**src/rtl/parking_pkg.sv**
```systemverilog
// ============================================================================
//  Module      : parking_pkg
//  Description : Parking-event log record format and sizing constants.
//  Revision    : 1.0 - initial release
// ============================================================================
`default_nettype none

package parking_pkg;

   localparam int MAX_HOUR  = 23;
   localparam int LOG_AW    = 3;
   localparam int LOG_DEPTH = 8;

   typedef struct packed {
      logic       dir;
      logic [4:0] hour;
      logic [4:0] day;
      logic [4:0] occ;
   } log_rec_t;

   function automatic log_rec_t pack_rec(input logic dir, input logic [4:0] hour,
                                         input logic [4:0] day, input logic [4:0] occ);
      log_rec_t r;
      r.dir  = dir;
      r.hour = hour;
      r.day  = day;
      r.occ  = occ;
      return r;
   endfunction

endpackage

`default_nettype wire

```
**src/rtl/parking_log_ctrl.sv**
```systemverilog
// ============================================================================
//  Module      : parking_log_ctrl
//  Description : Ring-buffer controller for the external 8x16 parking-event log
//                RAM; optional overwrite-oldest mode under LOG_OVERWRITE_EN.
//  Revision    : 1.0 - initial release
// ============================================================================
`default_nettype none

module parking_log_ctrl
   import parking_pkg::*;
#(
   parameter int AW = LOG_AW,
   parameter int DW = 16
) (
   input  logic          clk,
   input  logic          rst_n,
   input  logic          clr,
   input  logic          evt_valid,
   output logic          evt_ready,
   input  logic          evt_dir,
   input  logic [4:0]    evt_hour,
   input  logic [4:0]    evt_day,
   input  logic [4:0]    evt_occ,
   output logic          bad_evt,
   output logic          log_valid,
   input  logic          log_ready,
   output logic [DW-1:0] log_data,
   output logic [AW:0]   count,
   output logic          full,
   output logic          empty,
   output logic          ram_wr_en,
   output logic [AW-1:0] ram_wr_addr,
   output logic [DW-1:0] ram_wr_data,
   output logic [AW-1:0] ram_rd_addr,
`ifdef LOG_OVERWRITE_EN
   output logic [7:0]    drop_cnt,
`endif
   input  logic [DW-1:0] ram_rd_data
);

   localparam int            DEPTH        = 2**AW;
   localparam logic [AW:0]   C_FULL_COUNT = (AW+1)'(DEPTH);

   logic [AW-1:0] r_wr_ptr;
   logic [AW-1:0] r_rd_ptr;
   logic [AW:0]   r_count;
   logic          r_log_valid;
   logic [DW-1:0] r_log_data;
   logic          r_bad_evt;

   logic          w_hour_ok;
   logic          w_accept;
   logic          w_write;
   logic          w_load;
   logic          w_overwrite;

   assign full      = (r_count == C_FULL_COUNT);
   assign empty     = (r_count == '0);
   assign w_hour_ok = (evt_hour <= 5'(MAX_HOUR));

`ifdef LOG_OVERWRITE_EN
   assign evt_ready   = !clr;
   // A write into a full log that is not paired with a load evicts the oldest entry.
   assign w_overwrite = w_write & full & !w_load;
`else
   assign evt_ready   = !full & !clr;
   assign w_overwrite = 1'b0;
`endif

   assign w_accept  = evt_valid & evt_ready;
   assign w_write   = w_accept & w_hour_ok;
   assign w_load    = !empty & (!r_log_valid | log_ready) & !clr;

   assign ram_wr_en   = w_write;
   assign ram_wr_addr = r_wr_ptr;
   assign ram_wr_data = pack_rec(evt_dir, evt_hour, evt_day, evt_occ);
   assign ram_rd_addr = r_rd_ptr;

   always_ff @(posedge clk or negedge rst_n) begin
      if (!rst_n) begin
         r_wr_ptr    <= '0;
         r_rd_ptr    <= '0;
         r_count     <= '0;
         r_log_valid <= 1'b0;
         r_log_data  <= '0;
         r_bad_evt   <= 1'b0;
      end else if (clr) begin
         r_wr_ptr    <= '0;
         r_rd_ptr    <= '0;
         r_count     <= '0;
         r_log_valid <= 1'b0;
         r_log_data  <= '0;
         r_bad_evt   <= 1'b0;
      end else begin
         r_bad_evt <= w_accept & !w_hour_ok;
         if (w_write)
            r_wr_ptr <= r_wr_ptr + 1'b1;
         if (w_load | w_overwrite)
            r_rd_ptr <= r_rd_ptr + 1'b1;
         if (w_write & !w_load & !w_overwrite)
            r_count <= r_count + 1'b1;
         else if (w_load & !w_write)
            r_count <= r_count - 1'b1;
         if (w_load) begin
            r_log_data  <= ram_rd_data;
            r_log_valid <= 1'b1;
         end else if (r_log_valid & log_ready) begin
            r_log_valid <= 1'b0;
         end
      end
   end

`ifdef LOG_OVERWRITE_EN
   logic [7:0] r_drop_cnt;

   always_ff @(posedge clk or negedge rst_n) begin
      if (!rst_n)
         r_drop_cnt <= '0;
      else if (clr)
         r_drop_cnt <= '0;
      else if (w_overwrite && (r_drop_cnt != 8'hFF))
         r_drop_cnt <= r_drop_cnt + 1'b1;
   end

   assign drop_cnt = r_drop_cnt;
`endif

   assign count     = r_count;
   assign log_valid = r_log_valid;
   assign log_data  = r_log_data;
   assign bad_evt   = r_bad_evt;

endmodule

`default_nettype wire

```
**config.mk**
```make
export PLATFORM = ihp-sg13g2
export DESIGN_NAME = parking_log_ctrl
export DESIGN_NICKNAME = d
export VERILOG_FILES = /design/src/rtl/parking_pkg.sv /design/src/rtl/parking_log_ctrl.sv
export SDC_FILE = /design/constraint.sdc
export NUM_CORES = 1
export LEC_CHECK = 0
export ABC_AREA = 1
export BUFFER_PORTS_ARGS = -buffer_cell sg13g2_buf_2
export CORE_MARGIN = 17
export CORE_UTILIZATION = 43
export CTS_BUF_LIST = sg13g2_buf_2 sg13g2_buf_4 sg13g2_buf_8
export CTS_CLUSTER_SIZE = 8
export DETAILED_ROUTE_END_ITERATION = 7
export GPL_ROUTABILITY_DRIVEN = 0
export PLACE_DENSITY_LB_ADDON = 0.1
export SETUP_SLACK_MARGIN = 0.4
export SLEW_MARGIN = 20
export SYNTH_ARGS = -nofsm -noshare
export SYNTH_HDL_FRONTEND = slang
export SYNTH_SLANG_ARGS = --single-unit
```
**constraint.sdc**
```tcl
create_clock -name clk -period 1.1 [get_ports clk]
set_clock_uncertainty 0.05 [all_clocks]
set_input_delay 0.22 -clock clk [delete_from_list [all_inputs] [get_ports clk]]
set_output_delay 0.22 -clock clk [all_outputs]
set_load 0.05 [all_outputs]
```
# Yosys cells after proc, flatten, opt, wreduce, memory -nomap -nowiden

Cells that the tools add are included.

Add/sub/neg operators: 4
Order comparisons: 1
Equality and inequality tests: 1
Muxes and demuxes: 13
Bitwise operators: 10
Reduce and logical (&&, ||, !) cells: 12

Operators with widths:

| kind                | number |
|---|---|
| $mux 16             | 2 |
| $mux 3              | 4 |
| $mux 4              | 3 |
| $and 1x1->1         | 9 |
| $logic_not 1->1     | 7 |
| $add 3x1->3 const B | 2 |
| $reduce_bool 3->1   | 2 |
| $le 5x5->1 const B  | 1 |
| $add 4x1->4 const B | 1 |
| $eq 4x4->1 const B  | 1 |
| $logic_not 4->1     | 1 |
| $mux 1              | 4 |
| $reduce_bool 2->1   | 2 |
| $sub 4x1->4 const B | 1 |
| $or 1x1->1          | 1 |

Register bits after elaboration: 28

# Logic depth before layout (Yosys ltp)

Gate-level depths: netlist of run 1.

Word-level depth: 10
Gate-level depth with buffers: 13
Depth with buffers taken out: 13

# Least setup slack after synthesis of run 1

OpenSTA, ideal clock, no wires.

Path kind: register -> register
Start: reg r_count[1], in the netlist count[1]
End: reg r_count[3], in the netlist count[3]
Arrival: 1.311 ns
Setup slack: -0.379 ns
Cell stages (with the launch flop): 14
Path buffers: 0
Cell sequence: dfrbpq_1 nor2_2 nand2_1 nor2_2 nor2b_2 inv_4 nand2_2 inv_2 nand2_1 nand2_2 nand2_1 nand2_1 nand3_1 nand2_1

Cells in the longest elaborated chain, start to end: 8
Elaborated cells on any way between the ends: 19

RTL lines:

| item                          | RTL line                | RTL |
|---|---|---|
| start: declaration            | parking_log_ctrl.sv:46  | `logic [AW:0] r_count;` |
| start signal: assignment      | parking_log_ctrl.sv:101 | `r_count <= r_count + 1'b1;` |
| start signal: assignment      | parking_log_ctrl.sv:103 | `r_count <= r_count - 1'b1;` |
| $logic_not 4->1 (*)           | parking_log_ctrl.sv:58  | `assign empty = (r_count == '0);` |
| named net empty               | parking_log_ctrl.sv:30  | `output logic empty,` |
| $logic_not 1->1 (*)           | parking_log_ctrl.sv:72  | `assign w_load = !empty & (!r_log_valid \| log_ready) & !clr;` |
| $and 1x1->1 (*) (2 in series) | parking_log_ctrl.sv:72  |  |
| $logic_not 1->1               | parking_log_ctrl.sv:100 | `if (w_write & !w_load & !w_overwrite)` |
| $and 1x1->1                   | parking_log_ctrl.sv:100 |  |
| $mux 4                        | parking_log_ctrl.sv:100 |  |
| $mux 4                        | parking_log_ctrl.sv:87  | `end else if (clr) begin` |

Mark *: on every way through the listed nets, which the timed path passes. The rest lies on a longest branch. The select of a mux whose other input is x is not followed.
A chain may end at the register's enable or synchronous reset.

# Worst setup path after layout of run 1

Start: reg r_count[3], in the netlist count[3]
End: reg r_count[1], in the netlist count[1]

Cells in the longest elaborated chain, start to end: 8
Elaborated cells on any way between the ends: 16

RTL lines:

| item                                           | RTL line |
|---|---|
| $eq 4x4->1 or $logic_not 4->1 (tied branches)  | parking_log_ctrl.sv:57, parking_log_ctrl.sv:58 |
| $logic_not 1->1 (on tied branches)             | parking_log_ctrl.sv:66, parking_log_ctrl.sv:72 |
| $and 1x1->1 (on tied branches)                 | parking_log_ctrl.sv:66, parking_log_ctrl.sv:72 |
| $and 1x1->1 (on tied branches)                 | parking_log_ctrl.sv:70, parking_log_ctrl.sv:72 |
| $and 1x1->1 or $logic_not 1->1 (tied branches) | parking_log_ctrl.sv:71, parking_log_ctrl.sv:100 |
| $and 1x1->1 or $logic_not 1->1 (tied branches) | parking_log_ctrl.sv:100, parking_log_ctrl.sv:102 |
| $mux 4 or $and 1x1->1 (tied branches)          | parking_log_ctrl.sv:100, parking_log_ctrl.sv:102 |
| $mux 4 or $reduce_bool 3->1 (tied branches)    | - |

Parallel ways exist; a longest one is shown, timed or not.

==> results.json, run 1 <==
{
  "cp_data_required_time_ns": 1.12,
  "cp_data_arrival_time_ns": 1.24,
  "avgRoutedWirePerCell_um": 26.85,
  "crit_path_max_fanout": 4,
  "clock_latency_ns": 0.20,
  "synth_nets": 207,
  "drcViolationCount": 0,
  "area_growth_pct": 84.33,
  "synth_top_cell_by_area": "dfrbpq_1",
  "start_util_pct": 46.47,
  "fin_cells": 291,
  "fin_area_um2": 4696,
  "utilization_pct": 85.67,
  "dp_hpwl_um": 4236,
  "dr.pass1.iters": 4,
  "clkPwrFrac_pct": 8.7,
  "vias_per_cell": 5.505,
  "p_int_w": 0.003430,
  "overflow": 0,
  "drt_iter0_drc": 152,
  "cap_viol_max_count": 0,
  "worst_hold_slack_ns": 0.1475,
  "antenna_found_initial": 0,
  "routed_wl_um": 7812,
  "cp-start-kind": "register",
  "violations": "negative setup slack",
  "placed_area_um2": 3130,
  "cts_made_buffers": 5,
  "slew_headroom_pct": 91.00,
  "drv_fanout": 0,
  "cts_max_path_buffers": 2,
  "rsz0062_at_grt": "yes",
  "gr-usage-all-layers_pct": 7.502,
  "ir_drop_uv": 18160,
  "final_antenna_net_count": 0,
  "fmax_mhz": 817.8,
  "grt_pass1_vias": 1528,
  "synthTopCellsByArea": "dfrbpq_1 (54%), nand2_1 (9.1%), o21ai_1 (7.5%), inv_1 (5.3%), buf_1 (5.1%)",
  "netlist_instances": 170,
  "r2r-start": "count[3]",
  "pin_count": 85,
  "drv_slew": 0,
  "clockRootBuffer": "buf_4",
  "path_class": "register to register",
  "synth_most_common_cell": "nand2_1",
  "outcome": "finished with violations",
  "htreeDepth": 2,
  "final_hold_viol_count": 0,
  "hold_start": "ram_rd_data[1]",
  "end_kind": "register",
  "grt_max_degree": 9,
  "core_area_um2": 5481,
  "crit_start": "count[3]",
  "worst_pin_slew_ns": 0.2257,
  "setup_viol_count_final": 22,
  "pwr-share-seq_pct": 38.6,
  "fin_crit_sh_pct": 111.2,
  "dr_total_vias": 1602,
  "swShare_pct": 33.71,
  "hp-class": "input port to register",
  "insertedDiodeCount": 0,
  "taps": 0,
  "combPwrFrac_pct": 52.7,
  "power_density_nw_per_um2": 1102,
  "finalNetCount": 327,
  "period_needed_ns": 1.223,
  "synth-seq-cells": 28,
  "ff2ff_setup_slack_ns": -0.12,
  "critPathCapture": "count[1]",
  "drive_gt1_share_pct": 60.48,
  "leakagePower_nw": 113.5,
  "num_rows": 19,
  "nFillCells": 184,
  "clkTransAtPathRegs_ns": 0.05,
  "synth_top_area_share_pct": 53.85,
  "yosys_warnings": 1,
  "r2r-end": "count[1]",
  "clkSinkCount": 28,
  "layout_setup_ws_ns": -0.1228,
  "avgSynthCellArea_um2": 14.98,
  "dieHeight_um": 111.0,
  "yosysSeqAreaShare_pct": 53.85,
  "p_sw_w": 0.001745,
  "synthFlopType": "dfrbpq_1",
  "totalPowerFinal_w": 0.005175,
  "portBuffers": 56,
  "grt_first_pass_wirelength_um": 10190,
  "synthDistinctLibCells": 22,
  "r2r_cells": 11,
  "die_w_um": 111.0,
  "dp_cells": 236,
  "dieArea_um2": 12310,
  "netlist_area_um2": 2547,
  "synth_common_cells": "nand2_1 (32), dfrbpq_1 (28), inv_1 (25)",
  "cts_tree": "built"
}
[per-stage QoR]
step / TNS, ns / setup slack (ns)
finish: -0.8602 / -0.1228
global route: -2.790 / -0.2549
CTS: -0.1453 / -0.03618
detailed placement: -1.450 / -0.1523
global placement: -1.318 / -0.1457
floorplan: -4.090 / -0.2935
[power by group through the flow]
stage	Sequential (W)	Clock, W	Combinational, W
after global placement	0.00191	0	0.00149
final	0.00200	0.000448	0.00273
after floorplan	0.00241	0	0.000574
after global routing	0.00201	0.000491	0.00288
after detailed placement	0.00192	0	0.00151
after CTS	0.00198	0.000450	0.00232
[repair_timing]
action,4_1_cts,5_1_grt
hold buffers,0,0
endpoints found under the setup margin,61,62
gates resized for setup,134,40
setup buffers,26,21
pin swaps,12,9
[layout by cell type (no fill, tap or decap)]
master,count
a21oi_1,6
a21oi_2,4
and2_1,1
buf_1,45
buf_16,10
buf_2,41
buf_4,7
buf_8,37
dfrbpq_2,28
inv_1,22
inv_2,5
inv_4,4
inv_8,1
mux2_1,1
nand2_1,8
nand2_2,28
nand2b_1,1
nand3_1,3
nand4_1,1
nor2_1,5
nor2_2,7
nor2b_2,1
nor3_2,3
o21ai_1,21
xnor2_1,1
[flip-flops by register name, indices dropped and copies added (netlist names)]
signal,cells
ram_wr_addr,3
log_data,16
ram_rd_addr,3
log_valid,1
bad_evt,1
count,4
[worst max-delay path, cell delays in order (launching register included)]
cell and delay [ns]:
dfrbpq_2 0.20, inv_4 0.03, nor2_2 0.03, nand2_2 0.03, nand4_1 0.15, inv_2 0.10, nand2_2 0.11, inv_4 0.05
a21oi_2 0.05, nor2_2 0.12, o21ai_1 0.08, o21ai_1 0.09
[worst min path at each step]
stage	endpoint	slack [ns]	cells past startpoint
global placement	ram_wr_addr[2]	0.23	1
global route	log_data[1]	0.14	3
detailed placement	ram_wr_addr[2]	0.23	1
floorplan	bad_evt	0.26	2
finish	log_data[1]	0.15	3
CTS	log_data[9]	0.13	3
[cells by family after synthesis]
kind of cell    after synthesis  share of synthesized area, %
simple gates                 58                         18.59
buf+inv                      51                         14.81
compound gates               31                         11.47
flops                        28                         53.85
xor+xnor                      1                        0.5698
mux                           1                        0.7123
[layer usage]
layer	vias to the layer above	wire length, um	share of wire (%)	track usage (%)
Metal1	770	-	-	-
Metal2	739	4540	58	20.65
Metal3	89	2775	36	10.21
Metal5	-	2	0.026	0
Metal4	4	493	6.3	0.5866
[layout make-up]
class	count	area, um^2	share of cell area [%]
clock buffers	8	99.79	2.125
inverters	32	217.7	4.637
flip-flops and latches	28	1422	30.29
multi-input cells	91	929.0	19.78
repair buffers	132	2027	43.16
Note: power is estimated with default switching activity, not from simulation.
==> run 2: changes to the inputs <==
Settings changed: CTS_CLUSTER_SIZE 8 to 4, GPL_TIMING_DRIVEN from default to 0.
==> results.json, run 2 (synthesis results as in run 1) <==
{
  "vias_per_cell": 5.273,
  "final_antenna_net_count": 0,
  "clkTransAtPathRegs_ns": 0.05,
  "wl_metal2_um": 4820,
  "end_kind": "register",
  "drt_iter0_drc": 185,
  "final_hold_viol_count": 0,
  "start_util_pct": 46.47,
  "utilization_pct": 88.25,
  "largest_reg_flops": 16,
  "grt_pass1_vias": 1511,
  "clock_latency_ns": 0.20,
  "path_class": "register to register",
  "crit_start": "count[1]",
  "grt_first_pass_wirelength_um": 10400,
  "insertedDiodeCount": 0,
  "pin_count": 85,
  "dr.pass1.iters": 4,
  "pwr-share-seq_pct": 38.4,
  "placed_area_um2": 3259,
  "cp_data_arrival_time_ns": 1.33,
  "pre_cts_ws_ns": -0.3814,
  "cp-start-kind": "register",
  "crit_path_max_fanout": 3,
  "slew_headroom_pct": 89.88,
  "violations": "negative setup slack",
  "p_int_w": 0.003437,
  "avgRoutedWirePerCell_um": 27.87,
  "worst_pin_slew_ns": 0.2539,
  "gr-usage-all-layers_pct": 7.771,
  "combPwrFrac_pct": 53.0,
  "taps": 0,
  "swShare_pct": 34.35,
  "htreeDepth": 2,
  "ir_drop_uv": 8614,
  "cts_max_path_buffers": 2,
  "drv_fanout": 0,
  "outcome": "finished with violations",
  "overflow": 0,
  "drcViolationCount": 0,
  "hp-class": "input port to register",
  "fmax_mhz": 763.7,
  "cp_data_required_time_ns": 1.12,
  "drv_slew": 0,
  "die_w_um": 111.0,
  "routed-wl-metal3_um": 3493,
  "layout_setup_ws_ns": -0.2094,
  "p_sw_w": 0.001799,
  "clockRootBuffer": "buf_4",
  "mostFrequentLayoutCells": "buf_1 (55), buf_2 (53), buf_8 (36), dfrbpq_2 (26), nand2_2 (25)",
  "grt_max_degree": 9,
  "cts_tree": "built",
  "cts_made_buffers": 5,
  "antenna_found_initial": 0,
  "area_growth_pct": 89.89,
  "setup_viol_count_final": 28,
  "core_area_um2": 5481,
  "clkPwrFrac_pct": 8.6,
  "totalPowerFinal_w": 0.005236,
  "clkSinkCount": 28,
  "cap_viol_max_count": 0,
  "mostFrequentLayoutCell": "buf_1",
  "fin_crit_sh_pct": 119.0,
  "hold_start": "clr",
  "nFillCells": 142,
  "leakagePower_nw": 113.1,
  "rsz0062_at_grt": "yes",
  "num_rows": 19,
  "routed_wl_um": 8668,
  "portBuffers": 69,
  "fin_area_um2": 4837,
  "dr_total_vias": 1640,
  "dieArea_um2": 12310,
  "power_density_nw_per_um2": 1082,
  "dp_hpwl_um": 4618,
  "finalNetCount": 347,
  "drive_gt1_share_pct": 57.56,
  "r2r-start": "count[1]",
  "period_needed_ns": 1.309,
  "dieHeight_um": 111.0,
  "route.metal4.wl_um": 354
}
==> run 2: cell count changes in the layout (fill, tap and decap cells not counted), moves of 3 or more <==
cell	before	now
nand2_1	8	11
buf_1	45	55
buf_2	41	53
nand2_2	28	25
==> run 2: final cells by class <==
type | instances | area (um^2) | area share (%)
buffer | 19 | 246.8 | 5.101
clock buffer | 8 | 99.79 | 2.063
inverter | 32 | 210.5 | 4.351
timing repair buffer | 133 | 1954 | 40.40
multi-input combinational | 91 | 907.2 | 18.75
sequential | 28 | 1419 | 29.33
==> run 2: worst max-delay path, stage by stage (launching register included) <==
cell	delay, ns
dfrbpq_2	0.20
nor2_2	0.05
buf_1	0.08
nand2_2	0.05
nand4_1	0.16
inv_2	0.10
buf_2	0.11
nand2_2	0.06
inv_2	0.06
nand2_2	0.06
inv_2	0.05
o21ai_1	0.06
a21oi_1	0.08
==> run 2: worst paths after layout <==
| check | slack, ns | depth (start not counted) | endpoint |
|---|---|---|---|
| setup / recovery | -0.21 | 12 | ram_wr_addr[2] |
| hold / removal | 0.09 | 2 | log_valid |
| setup reg to reg | -0.21 | 12 | ram_wr_addr[2] |
| hold reg to reg | 0.27 | 2 | log_data[0] |
| max in group asynchronous | 0.44 | 3 | ram_rd_addr[2] |
| min in group asynchronous | 0.16 | 1 | ram_wr_addr[1] |
==> run 2: per-layer routing <==
metal	track usage, %	part of all wire, %	up-vias
Metal2	19.59	56	761
Metal3	12.38	40	63
Metal4	0	4.1	0
Metal1	-	-	816
Metal5	0	0	-
==> run 2: power groups by stage <==
| stage | logic [W] | clock network [W] | registers [W] |
|---|---|---|---|
| floorplan | 0.000574 | 0 | 0.00241 |
| global placement | 0.00146 | 0 | 0.00194 |
| detailed placement | 0.00150 | 0 | 0.00194 |
| CTS | 0.00243 | 0.000446 | 0.00199 |
| global route | 0.00291 | 0.000492 | 0.00203 |
| finish | 0.00278 | 0.000453 | 0.00201 |
==> run 2: stage by stage <==
step / TNS [ns] / hold WS [ns] / instances
floorplan: -4.090 / 0.2619 / 170
CTS: -0.6291 / 0.08519 / 295
global route: -4.945 / 0.07555 / 311
detailed placement: -4.011 / 0.2298 / 246
global placement: -2.116 / 0.2245 / 239
finish: -2.844 / 0.08722 / 311
==> run 2: timing repair <==
action / CTS / global route
pin swaps: 12 / 7
endpoints found under the setup margin: 77 / 62
hold endpoints to repair: 0 / 0
hold buffers: 0 / 0
resized for setup: 135 / 25
setup buffers: 41 / 16
==> run 3: changes to the inputs <==
Settings changed: RECOVER_POWER from default to 100.
==> results.json, run 3 (synthesis results as in run 1) <==
{
  "final_antenna_net_count": 0,
  "holdPathStages": 2,
  "cp_data_arrival_time_ns": 1.32,
  "mostFrequentLayoutCells": "buf_1 (75), buf_2 (36), buf_8 (35), nand2_2 (25)",
  "leakagePower_nw": 112.8,
  "cts_tree": "built",
  "cp_data_required_time_ns": 1.12,
  "drv_slew": 0,
  "dp_hpwl_um": 4618,
  "ir_drop_uv": 8605,
  "nFillCells": 182,
  "fmax_mhz": 768.8,
  "power_density_nw_per_um2": 1101,
  "hold_start": "clr",
  "outcome": "finished with violations",
  "clock_latency_ns": 0.20,
  "period_needed_ns": 1.301,
  "dieArea_um2": 12310,
  "slew_headroom_pct": 89.65,
  "fin_crit_sh_pct": 118.2,
  "avgRoutedWirePerCell_um": 27.70,
  "dr_total_vias": 1670,
  "gr-usage-all-layers_pct": 7.771,
  "grt_max_degree": 9,
  "drcViolationCount": 0,
  "clockRootBuffer": "buf_4",
  "routed_wl_um": 8616,
  "hp-class": "input port to register",
  "worst_pin_slew_ns": 0.2596,
  "cap_viol_max_count": 0,
  "multi_input_area_um2": 907.2,
  "clkTransAtPathRegs_ns": 0.05,
  "crit_path_max_fanout": 3,
  "mostFrequentLayoutCell": "buf_1",
  "cts_max_path_buffers": 2,
  "layout_setup_ws_ns": -0.2007,
  "fin_tns_setup_ns": -2.950,
  "r2r_cells": 12,
  "seq_area_um2": 1383,
  "antenna_found_initial": 0,
  "taps": 0,
  "num_rows": 19,
  "violations": "negative setup slack",
  "grt_pass1_vias": 1511,
  "grt_first_pass_wirelength_um": 10400,
  "cts_made_buffers": 5,
  "insertedDiodeCount": 0,
  "vias_per_cell": 5.370,
  "end_kind": "register",
  "ff2ff_setup_slack_ns": -0.20,
  "dr.pass1.iters": 4,
  "cp-start-kind": "register",
  "r2r-start": "count[1]",
  "rsz0062_at_grt": "yes",
  "crit_start": "count[1]",
  "totalPowerFinal_w": 0.005148,
  "ctsHoldBuffers": 0,
  "path_class": "register to register",
  "dieHeight_um": 111.0,
  "setup_viol_count_final": 28,
  "drt_iter0_drc": 180,
  "area_growth_pct": 83.62,
  "htreeDepth": 2,
  "largest_reg_flops": 16,
  "pin_count": 85,
  "overflow": 0,
  "die_w_um": 111.0,
  "drv_fanout": 0,
  "r2r-end": "ram_wr_addr[2]",
  "core_area_um2": 5481,
  "start_util_pct": 46.47,
  "clkSinkCount": 28,
  "drive_gt1_share_pct": 44.69,
  "final_hold_viol_count": 0,
  "hold-path-endpoint": "log_valid",
  "finalNetCount": 347,
  "portBuffers": 69
}
run 3: what timing repair did:
| item | 4_1_cts | 5_1_grt |
|---|---|---|
| resized for setup | 135 | 25 |
| setup buffers | 41 | 16 |
| hold endpoints to repair | 0 | 0 |
| pin swaps | 12 | 7 |
| endpoints found under the setup margin | 77 | 62 |
| cloned | 0 | 0 |
run 3: worst max path at each step:
stage | slack, ns | end
finish | -0.20 | ram_wr_addr[2]
global route | -0.29 | ram_wr_addr[2]
CTS | -0.08 | count[1]
detailed placement | -0.38 | count[1]
global placement | -0.24 | count[0]
floorplan | -0.29 | count[1]
run 3: per-layer routing:
layer	share of wire [%]	GRT usage, %	wire (um)
Metal2	53	19.59	4582
Metal3	40	12.38	3480
Metal4	6.4	0	554
Metal5	0	0	0
run 3: power breakdown:
part / switching [W] / internal (W)
sequential: 0.000174 / 0.00179
combinational: 0.00138 / 0.00135
clock: 0.000230 / 0.000221
run 3: layout make-up:
class,instances,area share [%]
buffer,19,5.275
clock buffer,8,2.133
timing repair buffer,133,39.14
inverter,32,4.500
sequential,28,29.56
multi-input combinational,91,19.39
run 3: per-stage QoR:
step	setup WS, ns	cells	util, %	hold slack, ns	instance area, um^2
finish	-0.2007	311	85.34	0.08767	4678
detailed placement	-0.3814	246	59.45	0.2298	3259
global route	-0.2938	311	85.34	0.07567	4678
floorplan	-0.2935	170	-	0.2619	2582
CTS	-0.08314	295	82.22	0.08519	4507
global placement	-0.2392	239	58.52	0.2245	3208
run 3: worst max-delay path, stage by stage (launching register included):
cell      delay [ns]
dfrbpq_2        0.21
nor2_2          0.05
buf_1           0.08
nand2_2         0.05
nand4_1         0.16
inv_2           0.10
buf_2           0.11
nand2_2         0.06
inv_2           0.06
nand2_2         0.06
inv_2           0.05
o21ai_1         0.06
a21oi_1         0.08
